### config.mk
export PLATFORM = ihp-sg13g2
export DESIGN_NAME = timer_irq_gen
export DESIGN_NICKNAME = d
export VERILOG_FILES = /design/src/rtl/timer_irq_gen_pkg.sv /design/src/rtl/timer_prescaler.sv /design/src/rtl/timer_irq_gen.sv
export SDC_FILE = /design/constraint.sdc
export NUM_CORES = 1
export LEC_CHECK = 0
export BUFFER_PORTS_ARGS = -buffer_cell sg13g2_buf_2
export CAP_MARGIN = 10
export CORE_ASPECT_RATIO = 0.9
export CORE_UTILIZATION = 59
export CTS_BUF_LIST = sg13g2_buf_4 sg13g2_buf_8
export DETAILED_ROUTE_END_ITERATION = 6
export MAX_ROUTING_LAYER = Metal4
export PLACE_DENSITY_LB_ADDON = 0.1
export SYNTH_ARGS = -nofsm -noshare
export SYNTH_HDL_FRONTEND = slang
export SYNTH_SLANG_ARGS = --single-unit
### constraint.sdc
create_clock -name clk -period 1.7 [get_ports clk]
set_clock_uncertainty 0.1 [all_clocks]
set_input_delay 0.51 -clock clk [delete_from_list [all_inputs] [get_ports clk]]
set_output_delay 0.51 -clock clk [all_outputs]
set_load 0.005 [all_outputs]
### src/rtl/timer_irq_gen_pkg.sv
`default_nettype none
// ============================================================================
// timer_irq_gen_pkg : shared register offsets, CTRL bit positions, IRQ indices
// Revision: 1.0
// ============================================================================
package timer_irq_gen_pkg;

  // Register offsets as decoded from addr[3:2]
  localparam logic [1:0] TIMER_CTRL  = 2'd0;
  localparam logic [1:0] TIMER_COUNT = 2'd1;
  localparam logic [1:0] TIMER_CMP   = 2'd2;
  localparam logic [1:0] TIMER_PRE   = 2'd3;

  localparam int CTRL_EN          = 0;
  localparam int CTRL_INT_EN      = 1;
  localparam int CTRL_AUTO_RELOAD = 2;
  localparam int CTRL_PENDING     = 3;

  localparam int          INT_TIMER0 = 0;
  localparam logic [31:0] INT_NONE   = 32'h0;

  typedef struct packed {
    logic pending;
    logic auto_reload;
    logic int_en;
    logic en;
  } ctrl_t;

endpackage
`default_nettype wire

### src/rtl/timer_prescaler.sv
`default_nettype none
// ============================================================================
// timer_prescaler : free-running 0..PRESCALE counter producing a one-cycle tick
// Revision: 1.0
// ============================================================================
module timer_prescaler #(
  parameter int PRE_W = 16
) (
  input  logic             clk,
  input  logic             rst_n,
  input  logic             en,
  input  logic             clr,
  input  logic [PRE_W-1:0] prescale,
  output logic             tick
);

  logic [PRE_W-1:0] presc_cnt;

  assign tick = en && (presc_cnt == prescale);

  always_ff @(posedge clk or negedge rst_n) begin
    if (!rst_n) begin
      presc_cnt <= '0;
    end else if (!en || clr || tick) begin
      presc_cnt <= '0;
    end else begin
      presc_cnt <= presc_cnt + 1'b1;
    end
  end

endmodule
`default_nettype wire

### src/rtl/timer_irq_gen.sv
`default_nettype none
// ============================================================================
// timer_irq_gen : memory-mapped compare timer with sticky W1C level interrupt
// Revision: 1.0
// ============================================================================
module timer_irq_gen
  import timer_irq_gen_pkg::*;
#(
  parameter int INT_ID = INT_TIMER0,
  parameter int CNT_W  = 32,
  parameter int PRE_W  = 16
) (
  input  logic        clk,
  input  logic        rst_n,
  input  logic        req_i,
  input  logic        we_i,
  input  logic [31:0] addr_i,
  input  logic [31:0] wdata_i,
  output logic [31:0] rdata_o,
  output logic        ack_o,
  output logic [31:0] int_req_o
);

  ctrl_t            ctrl;
  logic [CNT_W-1:0] count;
  logic [CNT_W-1:0] compare;
  logic [PRE_W-1:0] prescale;
  logic [31:0]      rd_mux;

  logic wr;
  logic wr_ctrl;
  logic wr_count;
  logic wr_cmp;
  logic wr_pre;
  logic tick;
  logic match;
  logic hit;
  logic unused_addr;

  assign wr       = req_i && we_i;
  assign wr_ctrl  = wr && (addr_i[3:2] == TIMER_CTRL);
  assign wr_count = wr && (addr_i[3:2] == TIMER_COUNT);
  assign wr_cmp   = wr && (addr_i[3:2] == TIMER_CMP);
  assign wr_pre   = wr && (addr_i[3:2] == TIMER_PRE);
  assign match    = (count == compare);
  assign hit      = tick && match;

  assign unused_addr = ^{addr_i[31:4], addr_i[1:0]};

  timer_prescaler #(
    .PRE_W(PRE_W)
  ) u_prescaler (
    .clk     (clk),
    .rst_n   (rst_n),
    .en      (ctrl.en),
    .clr     (wr_count || wr_pre),
    .prescale(prescale),
    .tick    (tick)
  );

  // Hardware events are applied after software writes so they win collisions.
  always_ff @(posedge clk or negedge rst_n) begin
    if (!rst_n) begin
      ctrl <= '0;
    end else begin
      if (wr_ctrl) begin
        ctrl.en          <= wdata_i[CTRL_EN];
        ctrl.int_en      <= wdata_i[CTRL_INT_EN];
        ctrl.auto_reload <= wdata_i[CTRL_AUTO_RELOAD];
      end
      if (hit && !ctrl.auto_reload) begin
        ctrl.en <= 1'b0;
      end
      if (hit) begin
        ctrl.pending <= 1'b1;
      end else if (wr_ctrl && wdata_i[CTRL_PENDING]) begin
        ctrl.pending <= 1'b0;
      end
    end
  end

  always_ff @(posedge clk or negedge rst_n) begin
    if (!rst_n) begin
      count    <= '0;
      compare  <= '0;
      prescale <= '0;
    end else begin
      if (wr_count) begin
        count <= wdata_i[CNT_W-1:0];
      end else if (tick) begin
        if (!match) begin
          count <= count + 1'b1;
        end else if (ctrl.auto_reload) begin
          count <= '0;
        end
      end
      if (wr_cmp) begin
        compare <= wdata_i[CNT_W-1:0];
      end
      if (wr_pre) begin
        prescale <= wdata_i[PRE_W-1:0];
      end
    end
  end

  always_comb begin
    rd_mux = '0;
    case (addr_i[3:2])
      TIMER_CTRL:  rd_mux[3:0]       = ctrl;
      TIMER_COUNT: rd_mux[CNT_W-1:0] = count;
      TIMER_CMP:   rd_mux[CNT_W-1:0] = compare;
      default:     rd_mux[PRE_W-1:0] = prescale;
    endcase
  end

  always_ff @(posedge clk or negedge rst_n) begin
    if (!rst_n) begin
      ack_o   <= 1'b0;
      rdata_o <= '0;
    end else begin
      ack_o   <= req_i;
      rdata_o <= (req_i && !we_i) ? rd_mux : 32'h0;
    end
  end

  assign int_req_o = (ctrl.pending && ctrl.int_en) ? (32'h1 << INT_ID) : INT_NONE;

endmodule
`default_nettype wire
After elaboration in Yosys (flattened, before gate mapping)
Cells that the tools add are included.
Word-level totals
  register bits: 133
  input port bits: 68
  output and inout bits: 65
  logic and storage cells: 54
Cells by class
  add/sub/neg operators: 2
  equal/unequal tests: 6
  mux-type cells: 14
  reduce and logical (&&, ||, !) cells: 22
Operators by type and width (number)
  2-to-1 mux 32 bit: 5
  one-hot mux 12 bit (3 select lines): 1
  adder 32 x 1 -> 32 bit (second input constant): 1
  equality test 32 bit: 1
  one-hot mux 16 bit (2 select lines): 1
  adder 16 x 1 -> 16 bit (second input constant): 1
  equality test 16 bit: 1
  2-to-1 mux 16 bit: 1
  one-hot mux 4 bit (3 select lines): 1
  logical AND 1 bit: 11
  nonzero test 2 bit: 3
  2-to-1 mux 1 bit: 5
  equality test 2 bit (second input constant): 2
  zero test 1 bit: 3
  logical OR 1 bit: 3
  != test 3 bit (second input constant): 1
  equality test 2 x 1 -> 1 bit (second input constant): 1
  zero test 2 bit: 1
  AND reduction 2 bit: 1

Longest topological paths before layout
Gate-level depths: netlist of the first run.
  depth after elaboration: 6
  mapped depth: 10
  depth with buffers taken out: 7

Modules after synthesis
A second synthesis of the first run with hierarchy kept.
Second synthesis, totals
  cell total of the unflattened synthesis: 758
  area total of the unflattened synthesis: 13660.9 µm²
Modules (own cells, without submodules)
  timer_irq_gen: times used 1, cells an instance 665, area an instance 11979.0 µm², sequential area each 5731.7 µm²
  timer_prescaler: times used 1, cells an instance 93, area an instance 1681.9 µm², sequential area each 783.8 µm²

Worst setup path after synthesis of the first run
No wires, ideal clock.
  path kind: input to register
  from: in addr_i[3]
  to: reg compare[10]
  setup time: 0.122 ns
  data arrival time: 1.416 ns
  data required time: 1.478 ns
  path slack: 0.062 ns
  stages: 5
  path buffers: 2
  cell sequence: buf_1 -> inv_1 -> nor3_1 -> buf_1 -> mux2_1
Between the ends
  longest elaborated chain between the ends: 2
Ends and longest elaborated chain
  start, declared: RTL line timer_irq_gen.sv:17  | input logic [31:0] addr_i,
  equality test 2 bit: RTL line timer_irq_gen.sv:43  | assign wr_cmp = wr && (addr_i[3:2] == TIMER_CMP);
  logical AND 1 bit: RTL line timer_irq_gen.sv:43
  end signal, assigned: RTL line timer_irq_gen.sv:98  | compare <= wdata_i[CNT_W-1:0];
  end, declared: RTL line timer_irq_gen.sv:26  | logic [CNT_W-1:0] compare;
No other way between the ends.
A chain may end at the register's enable or synchronous reset.

Final worst setup path of the first run
  from: reg count[12]
  to: reg count[4]
Between the ends
  longest elaborated chain between the ends: 4
  elaborated cells on any way between the ends: 6
  classes of those cells: eq/ne (2); mux (3); reduce/logical (1)
Ends and longest elaborated chain
  start, declared: RTL line timer_irq_gen.sv:25  | logic [CNT_W-1:0] count;
  start signal, assigned: RTL line timer_irq_gen.sv:89  | count <= wdata_i[CNT_W-1:0];
  start signal, assigned: RTL line timer_irq_gen.sv:92  | count <= count + 1'b1;
  equality test 32 bit *: RTL line timer_irq_gen.sv:45  | assign match = (count == compare);
  2-to-1 mux 32 bit: RTL line timer_irq_gen.sv:91  | if (!match) begin
  2-to-1 mux 32 bit: RTL line timer_irq_gen.sv:90  | end else if (tick) begin
  2-to-1 mux 32 bit: RTL line timer_irq_gen.sv:88  | if (wr_count) begin
Every way passes the cells marked *; elsewhere a longest branch is shown, timed or not. The select of a mux whose other input is x is not followed.

==> results by group, run 1 <==
Floorplanning
  • Starting Density: 0.598
  • Die area: 35,400 sq um
  • Die Wd: 196 um
  • # IOs: 133
  • Well Taps: 0
  • Num rows: 38
  • Die height: approximately 180 um
  • Core footprint: roughly 23,000 sq um

Routing
  • Drt wl/cell: 30.0 um
  • Initial detailed-routing violation count: 446
  • Routed Antenna Nets: 0
  • # DRC: 0
  • Routed wl Metal4: 1.76 mm
  • Via count: 6,662
  • Max Used Layer: Metal4
  • DRT Pass-1 Iters: 4
  • WL Metal3: 14.4 mm
  • Post-DR vias/cell: 6.39
  • Wl on Metal2: 15.1 mm
  • Routed wire length: 31.2 mm

Critical path
  • Required time of the worst setup path: 1770 ps
  • CP max FO: 7
  • Kind of end point of the critical path: flop
  • Reg2Reg Setup Slack: -40 ps
  • CP Data Arrival Time: about 1800 ps
  • Startpoint types: flop
  • Kind of critical path: flop to flop
  • Worst-case reg-to-reg path depth: 8
  • Reg2reg start: count[12]
  • Reg2reg end: count[4]

Global route
  • First-pass GRT wire length: 47.9 mm
  • Largest net degree at the start of global routing: 17
  • GRT Overall Usage: 0.162
  • Number of global-route vias before repair: around 6.8k
  • Initial antenna violation count: 0
  • GRT overflow: 0

Timing
  • Setup WS post-layout: -40.0 ps
  • Final slew viol count: 0
  • Final Critical Period: around 1700 ps
  • Slew Limit Headroom: 0.868
  • Final Hold Viols: 0
  • Final period util: 1.02
  • Max-fanout violation count: 1
  • RSZ-0062 raised after global routing: true
  • Fmax: 575 MHz
  • Worst slew pin tran: approximately 330 ps
  • Final setup fails: 18

Clock network
  • Root buf cell: buf_8
  • Skew-Pair Late Insertion Delay: 310 ps
  • CTS HTree Levels: 5
  • CTS Buf Count: 49
  • Sink Count: 133
  • Hold bufs inserted after CTS: 0
  • Clock transition at path regs: 30 ps
  • Clock buffer depth: 3
  • CTS tree: done

Finish
  • Nets: 1,107
  • P&R area growth vs syn: 20.4%
  • ANT cells: 0
  • Fin cells: 1,042
  • Share of cells above drive strength 1: 0.232
  • Core Util, Final: 0.720

Logic synthesis
  • Ranking of synthesized cells by area: dfrbpq_1, mux2_1, xor2_1
  • Synthesis-stage register bit count: 133
  • Syn Inst Count: roughly 800
  • Register area share after synthesis: 0.472
  • Area leader, netlist: dfrbpq_1
  • Mapped Avg Cell Area: 17.3 sq um
  • Ys Warns: 1
  • Yosys top cell area share: 0.472
  • Netlist cell types: 39
  • Syn Std Cell Area: 13,800 sq um

Placed design
  • Port Buf Inserts: 71
  • Routability Congestion: approximately 0.66
  • Hpwl dp: 23.9 mm
  • Dpl cells: 965

Hold path
  • WHS Path Cells: 2
  • Hold Crit Start: ctrl[3]
  • Hold Crit Class: flop to flop
  • Hold Path Sink: ctrl[3]

Power and ir drop
  • Worst IR Drop VDD: 10.8 mV
  • Power Density: around 570 nW/um^2
  • Leakage power: between 500 and 600 nW
  • Design Power: 0.00948 W

Job
  • Max Cap Viol: 0

Outcome
  • Outcome: complete, but fails checks
  • Failing checks: fanout limit, setup timing
[cell families after synthesis]
logic type / count (synthesis) / share of synthesized area
other cells: 1 / 0.000525
mux: 61 / 0.0859
simple gates: 265 / 0.172
compound gates: 142 / 0.106
flops: 133 / 0.472
xor+xnor: 63 / 0.0662
buf+inv: 132 / 0.0976
[what timing repair did]
action                     CTS  global route
setup endpoints to repair   50            50
setup buffers                7            16
pin swaps                   17            38
gates resized for setup      9            57
[report_power, final]
group / switching, W / internal (W)
Clock: 0.00103 / 0.00211
Combinational: 0.000708 / 0.000640
Sequential: 0.000276 / 0.00472
[cells in the mapped netlist]
master and number:
inv_1 29, buf_16 3, nand4_1 23, and3_2 1, or2_1 3, mux2_1 57
nand2b_1 5, and2_1 14, a21o_1 6, or2_2 1, dfrbpq_1 133, o21ai_1 56
buf_1 60, nand3b_1 5, a21oi_2 1, or4_1 1, nand2_1 56, xnor2_1 22
buf_4 15, mux4_1 4, or3_1 5, nor4_2 5, a22oi_1 51, a21oi_1 18
nor3_1 14, nor2_2 2, nor2b_1 8, xor2_1 41, nor3_2 1, a21o_2 1
and4_1 4, nor2_1 76, nand3_1 26, tielo 1, buf_8 12, a221oi_1 9
and3_1 2, buf_2 13, nor4_1 13
[critical path, cell delays in order (launching register included)]
cell      delay (ps)
dfrbpq_1         220
xor2_1           120
nor4_1           220
nand4_1          260
nor2_2           180
a21o_2           240
buf_8            120
a21oi_2           30
o21ai_1          110
[layout make-up]
cell class	instances	area, sq um
sequential	133	6540
clock buffer	49	1160
inverter	29	158
tie	31	225
multi-input combinational	531	6090
clock inverter	5	27.2
fill	1049	6460
timing repair buffer	264	2440
[cells in the final DEF, fill, tap and decap left out, drive strengths merged]
cell | Yosys | final
mux2 | 57 | 57
mux4 | 4 | 4
dfrbpq | 133 | 133
and3 | 3 | 3
nand2b | 5 | 5
nand3 | 26 | 26
and4 | 4 | 4
a21oi | 19 | 19
inv | 29 | 34
nor4 | 18 | 18
nand2 | 56 | 56
a22oi | 51 | 51
or3 | 5 | 5
or4 | 1 | 1
and2 | 14 | 14
nor3 | 15 | 15
o21ai | 56 | 56
xnor2 | 22 | 22
buf | 103 | 313
a221oi | 9 | 9
nand4 | 23 | 23
tielo | 1 | 31
nand3b | 5 | 5
xor2 | 41 | 41
nor2b | 8 | 8
nor2 | 78 | 78
a21o | 7 | 7
or2 | 4 | 4
[metrics by stage]
step | TNS, ps | setup slack [ps] | hold slack [ps] | area, sq um
finish | -361 | -40.0 | 222 | 16600
global route | -5160 | -165 | 241 | 16600
CTS | -0.272 | -0.272 | 218 | 16300
detailed placement | -2110 | -99.8 | 211 | 15000
global placement | -1560 | -70.9 | 198 | 15000
floorplan | 0 | 62.1 | 169 | 14000
[worst max path at each step]
stage / from / to / slack (ps) / cells after the start
after detailed placement: compare[5] / count[25] / -100 / 11
final: count[12] / count[4] / -40 / 8
after global routing: count[19] / count[4] / -170 / 8
after CTS: prescale[10] / count[12] / -0.3 / 9
after global placement: compare[5] / count[0] / -70 / 11
after floorplan: addr_i[3] / compare[10] / 60 / 5
[registers in the layout (all words and copies together) (netlist names)]
register               count
rdata_o                   32
ack_o                      1
u_prescaler.presc_cnt     16
count                     32
compare                   32
prescale                  16
ctrl                       4
[routing by layer]
layer   track usage  vias up
Metal4      0.00336        0
Metal2        0.284     3062
Metal5            -        -
Metal3        0.191      292
Metal1            -     3308
Power figures use the tool's default switching activity.
==> run 2: changes to the inputs <==
CORE_MARGIN = 17   (was unset)
GPL_TIMING_DRIVEN = 0   (was unset)
==> run 2 against run 1 <==
- maximum frequency shrank 4.4%
- global-route usage up 2.7 points
- design area increased by 5.5%
- total power is 2.0% higher
- critical endpoint is now count[22]
- flip-flop and latch count stayed put
- largest cell class unchanged
- the run still ends with fanout limit, setup timing unresolved
- highest routed layer unchanged
- sequential power about the same
- utilization up 6.0 points
- count of clock-buffer cells in the layout stayed put
- setup slack lost 79 ps
- sequential share of layout area shrank 2.0 points
- clock power is essentially flat
- combinational power grew 13%
==> results by group, run 2 (synthesis gave the netlist of run 1 again) <==
Outcome
  • Outcome: complete, but fails checks
  • Failing checks: fanout limit, setup timing

Critical path
  • Required time of the worst setup path: roughly 1800 ps
  • Cells along the critical path: buf_8, and4_2, nand4_1, buf_4, buf_8, nor4_2, buf_2, buf_1, nand3b_1, o21ai_1, a22oi_1, o21ai_1
  • Startpoint types: flop
  • Largest delay share family, worst path: buffers and inverters
  • Worst path bufs/invs: 5
  • Crit-path slowest cell: dfrbpq_1
  • Kind of end point of the critical path: flop
  • CP max FO: 8
  • Critical Path Max Stage Delay: 200 ps
  • CP Data Arrival Time: 1900 ps
  • Kind of critical path: flop to flop

Timing
  • Final setup fails: 31
  • Fmax: 550 MHz
  • Final Critical Period: between 1500 and 2000 ps
  • Worst slew pin tran: 433 ps
  • Final slew viol count: 0
  • RSZ-0062 raised after global routing: true
  • Max-fanout violation count: 1
  • Final Hold Viols: 0
  • Setup WS post-layout: -119 ps
  • Final period util: 1.07
  • Slew Limit Headroom: 0.827
  • Setup TNS: -2070 ps

Finish
  • Top Registers: compare (32), count (32), rdata_o (32)
  • Nets: between 1k and 1.5k
  • Commonest non-fill, non-tap cell in the layout: buf_1
  • ANT cells: 0
  • Share of cells above drive strength 1: 0.244
  • Fillcell total: 865
  • P&R area growth vs syn: 27.0%
  • Design area: 17,500 sq um
  • Most frequent cells in the layout: buf_1, dfrbpq_1, buf_2, buf_8, nor2_1
  • Core Util, Final: 0.780

Hold path
  • Hold Crit Class: flop to flop

Clock network
  • Sink Count: between 100 and 150
  • Clock buffer depth: 3
  • CTS Buf Count: 49
  • Hold bufs inserted after CTS: 0
  • Skew-Pair Late Insertion Delay: 310 ps
  • Root buf cell: buf_8
  • CTS HTree Levels: 5
  • CTS tree: done
  • Clock transition at path regs: 30 ps

Placed design
  • Dpl ws: -1020 ps
  • Post-DP Area: 15,100 sq um
  • Routability Congestion: 0.724
  • Port Buf Inserts: 70
  • Hpwl dp: 25.7 mm

Power and ir drop
  • Design Power: between 0.009 and 0.01 W
  • Clock network power share: 0.327
  • Worst IR Drop VDD: 13.2 mV
  • Sw Share: 0.219
  • Switching power of the nets: 0.00211 W
  • Leakage power: 466 nW
  • Power Density: 551 nW/um^2
  • Logic pwr share: 0.159
  • Seq pwr share: 0.514
  • P_int: 0.00756 W

Floorplanning
  • Num rows: 37
  • Starting Density: 0.614
  • Well Taps: 0
  • # IOs: 133
  • Core footprint: 22,500 sq um
  • Die height: approximately 180 um
  • Die Wd: 195 um
  • Die area: 35,000 sq um

Routing
  • Drt wl/cell: 33.5 um
  • Via count: 7,244
  • Routed wire length: around 36 mm
  • Routed Antenna Nets: 0
  • Post-DR vias/cell: about 6.8
  • # DRC: 0
  • Initial detailed-routing violation count: 619
  • DRT Pass-1 Iters: 5

Global route
  • GRT Overall Usage: 0.189
  • GRT overflow: 0
  • Initial antenna violation count: 0
  • First-pass GRT wire length: ~53 mm
  • Number of global-route vias before repair: 7,143
  • Largest net degree at the start of global routing: 17

Job
  • Max Cap Viol: 0
run 2: worst paths after layout:
path,from,endpoint,slack [ps],cells past startpoint
worst max-delay path,count[1],count[22],-120,12
worst min-delay path,ctrl[3],ctrl[3],210,2
worst max register to register,count[1],count[22],-120,12
worst min register to register,ctrl[3],ctrl[3],210,2
max in group asynchronous,rst_n,u_prescaler.presc_cnt[9],180,6
min in group asynchronous,rst_n,rdata_o[28],610,3
run 2: power groups by stage:
stage,Clock [W],Sequential (W),Combinational [W]
global placement,0,0.00497,0.00127
finish,0.00316,0.00498,0.00153
global route,0.00333,0.00500,0.00165
CTS,0.00316,0.00496,0.00143
detailed placement,0,0.00497,0.00134
floorplan,0,0.00489,0.000919
run 2: repair_timing:
item,4_1_cts,5_1_grt
gates resized for setup,107,46
setup buffers,45,21
pin swaps,43,42
endpoints found under the setup margin,90,87
run 2: metrics by stage:
| stage | instances | hold slack, ps |
|---|---|---|
| detailed placement | 963 | 202 |
| floorplan | 827 | 169 |
| global placement | 897 | 186 |
| finish | 1069 | 210 |
| global route | 1069 | 168 |
| CTS | 1053 | 192 |
run 2: layer usage:
| layer | track usage | routed length [um] | part of all wire | vias to the layer above |
|---|---|---|---|---|
| Metal3 | 0.220 | 16500 | 0.46 | 504 |
| Metal2 | 0.323 | 15800 | 0.44 | 3370 |
| Metal4 | 0.0144 | 3470 | 0.097 | 0 |
| Metal5 | - | 0 | 0 | - |
| Metal1 | - | - | - | 3370 |
run 2: area by class of cell:
| class | count | area, sq um | share of cell area |
|---|---|---|---|
| Buffer | 92 | 1080 | 0.0615 |
| Timing Repair Buffer | 199 | 2260 | 0.129 |
| Clock inverter | 5 | 27.2 | 0.00155 |
| Inverter | 29 | 161 | 0.00920 |
| Sequential cell | 133 | 6550 | 0.373 |
| Clock buffer | 49 | 1160 | 0.0659 |
| Tie cell | 31 | 225 | 0.0128 |
| Multi-Input combinational cell | 531 | 6090 | 0.347 |
run 2: worst register-to-register path, delay by kind of cell (launching register included):
kind / cells / stage delay [ps]
AND/OR/NAND/NOR: 4 / 550
flip-flops: 1 / 200
AO/OA/AOI/OAI: 3 / 260
buffers and inverters: 5 / 560
==> run 3: changes to the inputs <==
CAP_MARGIN = 20   (was 10)
TNS_END_PERCENT = 30   (was unset)
==> run 3 against run 2 <==
- total power grew 0.28%
- worst hold slack about the same
- utilization up 0.34 points
- the run still ends with fanout limit, setup timing unresolved
- cell count grew 0.28%
- critical endpoint is now count[24]
==> results by group, run 3 (synthesis gave the netlist of run 1 again) <==
Timing
  • Fmax: approximately 550 MHz
  • Setup TNS: -2100 ps
  • Final Critical Period: about 1800 ps
  • Final setup fails: 31
  • Setup WS post-layout: -112 ps
  • RSZ-0062 raised after global routing: true
  • Final period util: 1.07
  • Max-fanout violation count: 1
  • Worst hold slack: 210 ps
  • Final Hold Viols: 0
  • Slew Limit Headroom: 0.838
  • Worst slew pin tran: between 400 and 500 ps
  • Final slew viol count: 0

Critical path
  • Startpoint types: flop
  • Reg2Reg Setup Slack: -110 ps
  • Reg2reg start: count[2]
  • CP max FO: 8
  • Required time of the worst setup path: ~1800 ps
  • Kind of end point of the critical path: flop
  • Critical Path Max Stage Delay: 240 ps
  • Cells along the critical path: and4_2, nand4_1, buf_4, buf_8, nor4_2, buf_2, nand3_1, nor3_1, a21oi_1, o21ai_1
  • Reg2reg end: count[24]
  • Worst setup path startpoint: count[2]
  • CP Data Arrival Time: 1890 ps
  • Worst-case reg-to-reg path depth: 10
  • Crit-path slowest cell: dfrbpq_1
  • Kind of critical path: flop to flop

Floorplanning
  • Well Taps: 0
  • Die height: 179 um
  • Die Wd: ~200 um
  • Num rows: 37
  • Die area: 35,000 sq um
  • Starting Density: 0.614
  • # IOs: 133
  • Core footprint: 22,500 sq um

Global route
  • Number of global-route vias before repair: 7,155
  • Initial antenna violation count: 0
  • Global routing usage on Metal4: 0.0142
  • First-pass GRT wire length: 53.0 mm
  • Grt Metal2 use: 0.323
  • GRT Overall Usage: 0.190
  • Layer with the highest usage: Metal2
  • Metal3 Resource Use GR: 0.221
  • Largest net degree at the start of global routing: 17
  • GRT overflow: 0

Finish
  • Core Util, Final: 0.784
  • Share of cells above drive strength 1: 0.256
  • P&R area growth vs syn: 27.6%
  • Commonest non-fill, non-tap cell in the layout: buf_1
  • Top Registers: compare (32), count (32), rdata_o (32)
  • ANT cells: 0
  • Most frequent cells in the layout: buf_1, buf_2, dfrbpq_1, buf_8, nor2_1
  • Nets: 1,137
  • Fin cells: between 1k and 1.5k

Clock network
  • Clock buffer depth: 3
  • Skew-Pair Late Insertion Delay: 310 ps
  • Clock transition at path regs: approximately 30 ps
  • CTS tree: done
  • Sink Count: 133
  • CTS Buf Count: 49
  • CTS HTree Levels: 5
  • Root buf cell: buf_8

Routing
  • Initial detailed-routing violation count: 621
  • Routed Antenna Nets: 0
  • DRT Pass-1 Iters: 5
  • Drt wl/cell: 33.9 um
  • Post-DR vias/cell: 6.86
  • Routed wire length: 36.4 mm
  • Via count: 7,358
  • # DRC: 0

Power and ir drop
  • Clock network power share: 0.326
  • Switching power of the nets: 0.00213 W
  • Logic pwr share: 0.159
  • Sw Share: 0.220
  • Power Density: 550 nW/um^2
  • Leakage power: about 460 nW
  • Worst IR Drop VDD: 10.0 mV
  • Seq pwr share: 0.515
  • P_int: around 0.0076 W

Outcome
  • Outcome: complete, but fails checks
  • Failing checks: fanout limit, setup timing

Placed design
  • Routability Congestion: 0.724
  • Dpl cells: 963
  • Hpwl dp: 25.7 mm
  • Dpl ws: -1020 ps
  • Port Buf Inserts: 70

Hold path
  • Hold Path Sink: ack_o
  • Hold Crit Start: req_i
  • WHS Path Cells: 1
  • Hold Crit Class: primary input to flop

Job
  • Max Cap Viol: 0
==> run 3: worst max path at each step <==
stage,slack [ps],cells after the start,end
2_1_floorplan,60,5,compare[10]
3_3_place_gp,-760,1,rdata_o[4]
3_5_place_dp,-1020,13,count[13]
4_1_cts,-40,12,count[21]
5_1_grt,-230,12,count[21]
6_report,-110,10,count[24]
==> run 3: power by group through the flow <==
stage | logic [W] | registers [W] | clock network (W)
6_report | 0.00155 | 0.00499 | 0.00316
4_1_cts | 0.00143 | 0.00496 | 0.00316
3_5_place_dp | 0.00134 | 0.00497 | 0
2_1_floorplan | 0.000919 | 0.00489 | 0
3_3_place_gp | 0.00127 | 0.00497 | 0
5_1_grt | 0.00165 | 0.00502 | 0.00333
==> run 3: critical path: cells and delay by family (launching register included) <==
family                 cells  cell delay [ps]
buffers and inverters      3              380
DFF                        1              240
and+or+nand+nor            5              780
AOI/OAI and AO/OA          2              180
==> run 3: timing repair <==
action | 4_1_cts | 5_1_grt
pin swaps | 45 | 54
endpoints found under the setup margin | 90 | 89
hold buffers | 0 | 0
gates resized for setup | 115 | 55
cloned | 0 | 0
setup buffers | 45 | 24
==> run 3: per-layer routing <==
| metal | wire [um] | up-vias |
|---|---|---|
| Metal1 | - | 3379 |
| Metal2 | 15900 | 3376 |
| Metal3 | 16600 | 603 |
| Metal4 | 3850 | 0 |
| Metal5 | 0 | - |
==> run 3: cell type report <==
cell class | count | area, sq um
Clock buffer | 49 | 1160
Tie cell | 31 | 225
Buffer | 91 | 1070
Multi-Input combinational cell | 531 | 6090
Fill cell | 870 | 4860
Timing Repair Buffer | 203 | 2320
Inverter | 29 | 160
Clock inverter | 5 | 27.2
Sequential cell | 133 | 6570
==> run 3: per-stage QoR <==
stage	total power (W)	instance area, sq um
after floorplan	0.00581	14000
after global placement	0.00623	14700
after detailed placement	0.00630	15100
after CTS	0.00955	17200
after global routing	0.0100	17600
final	0.00970	17600
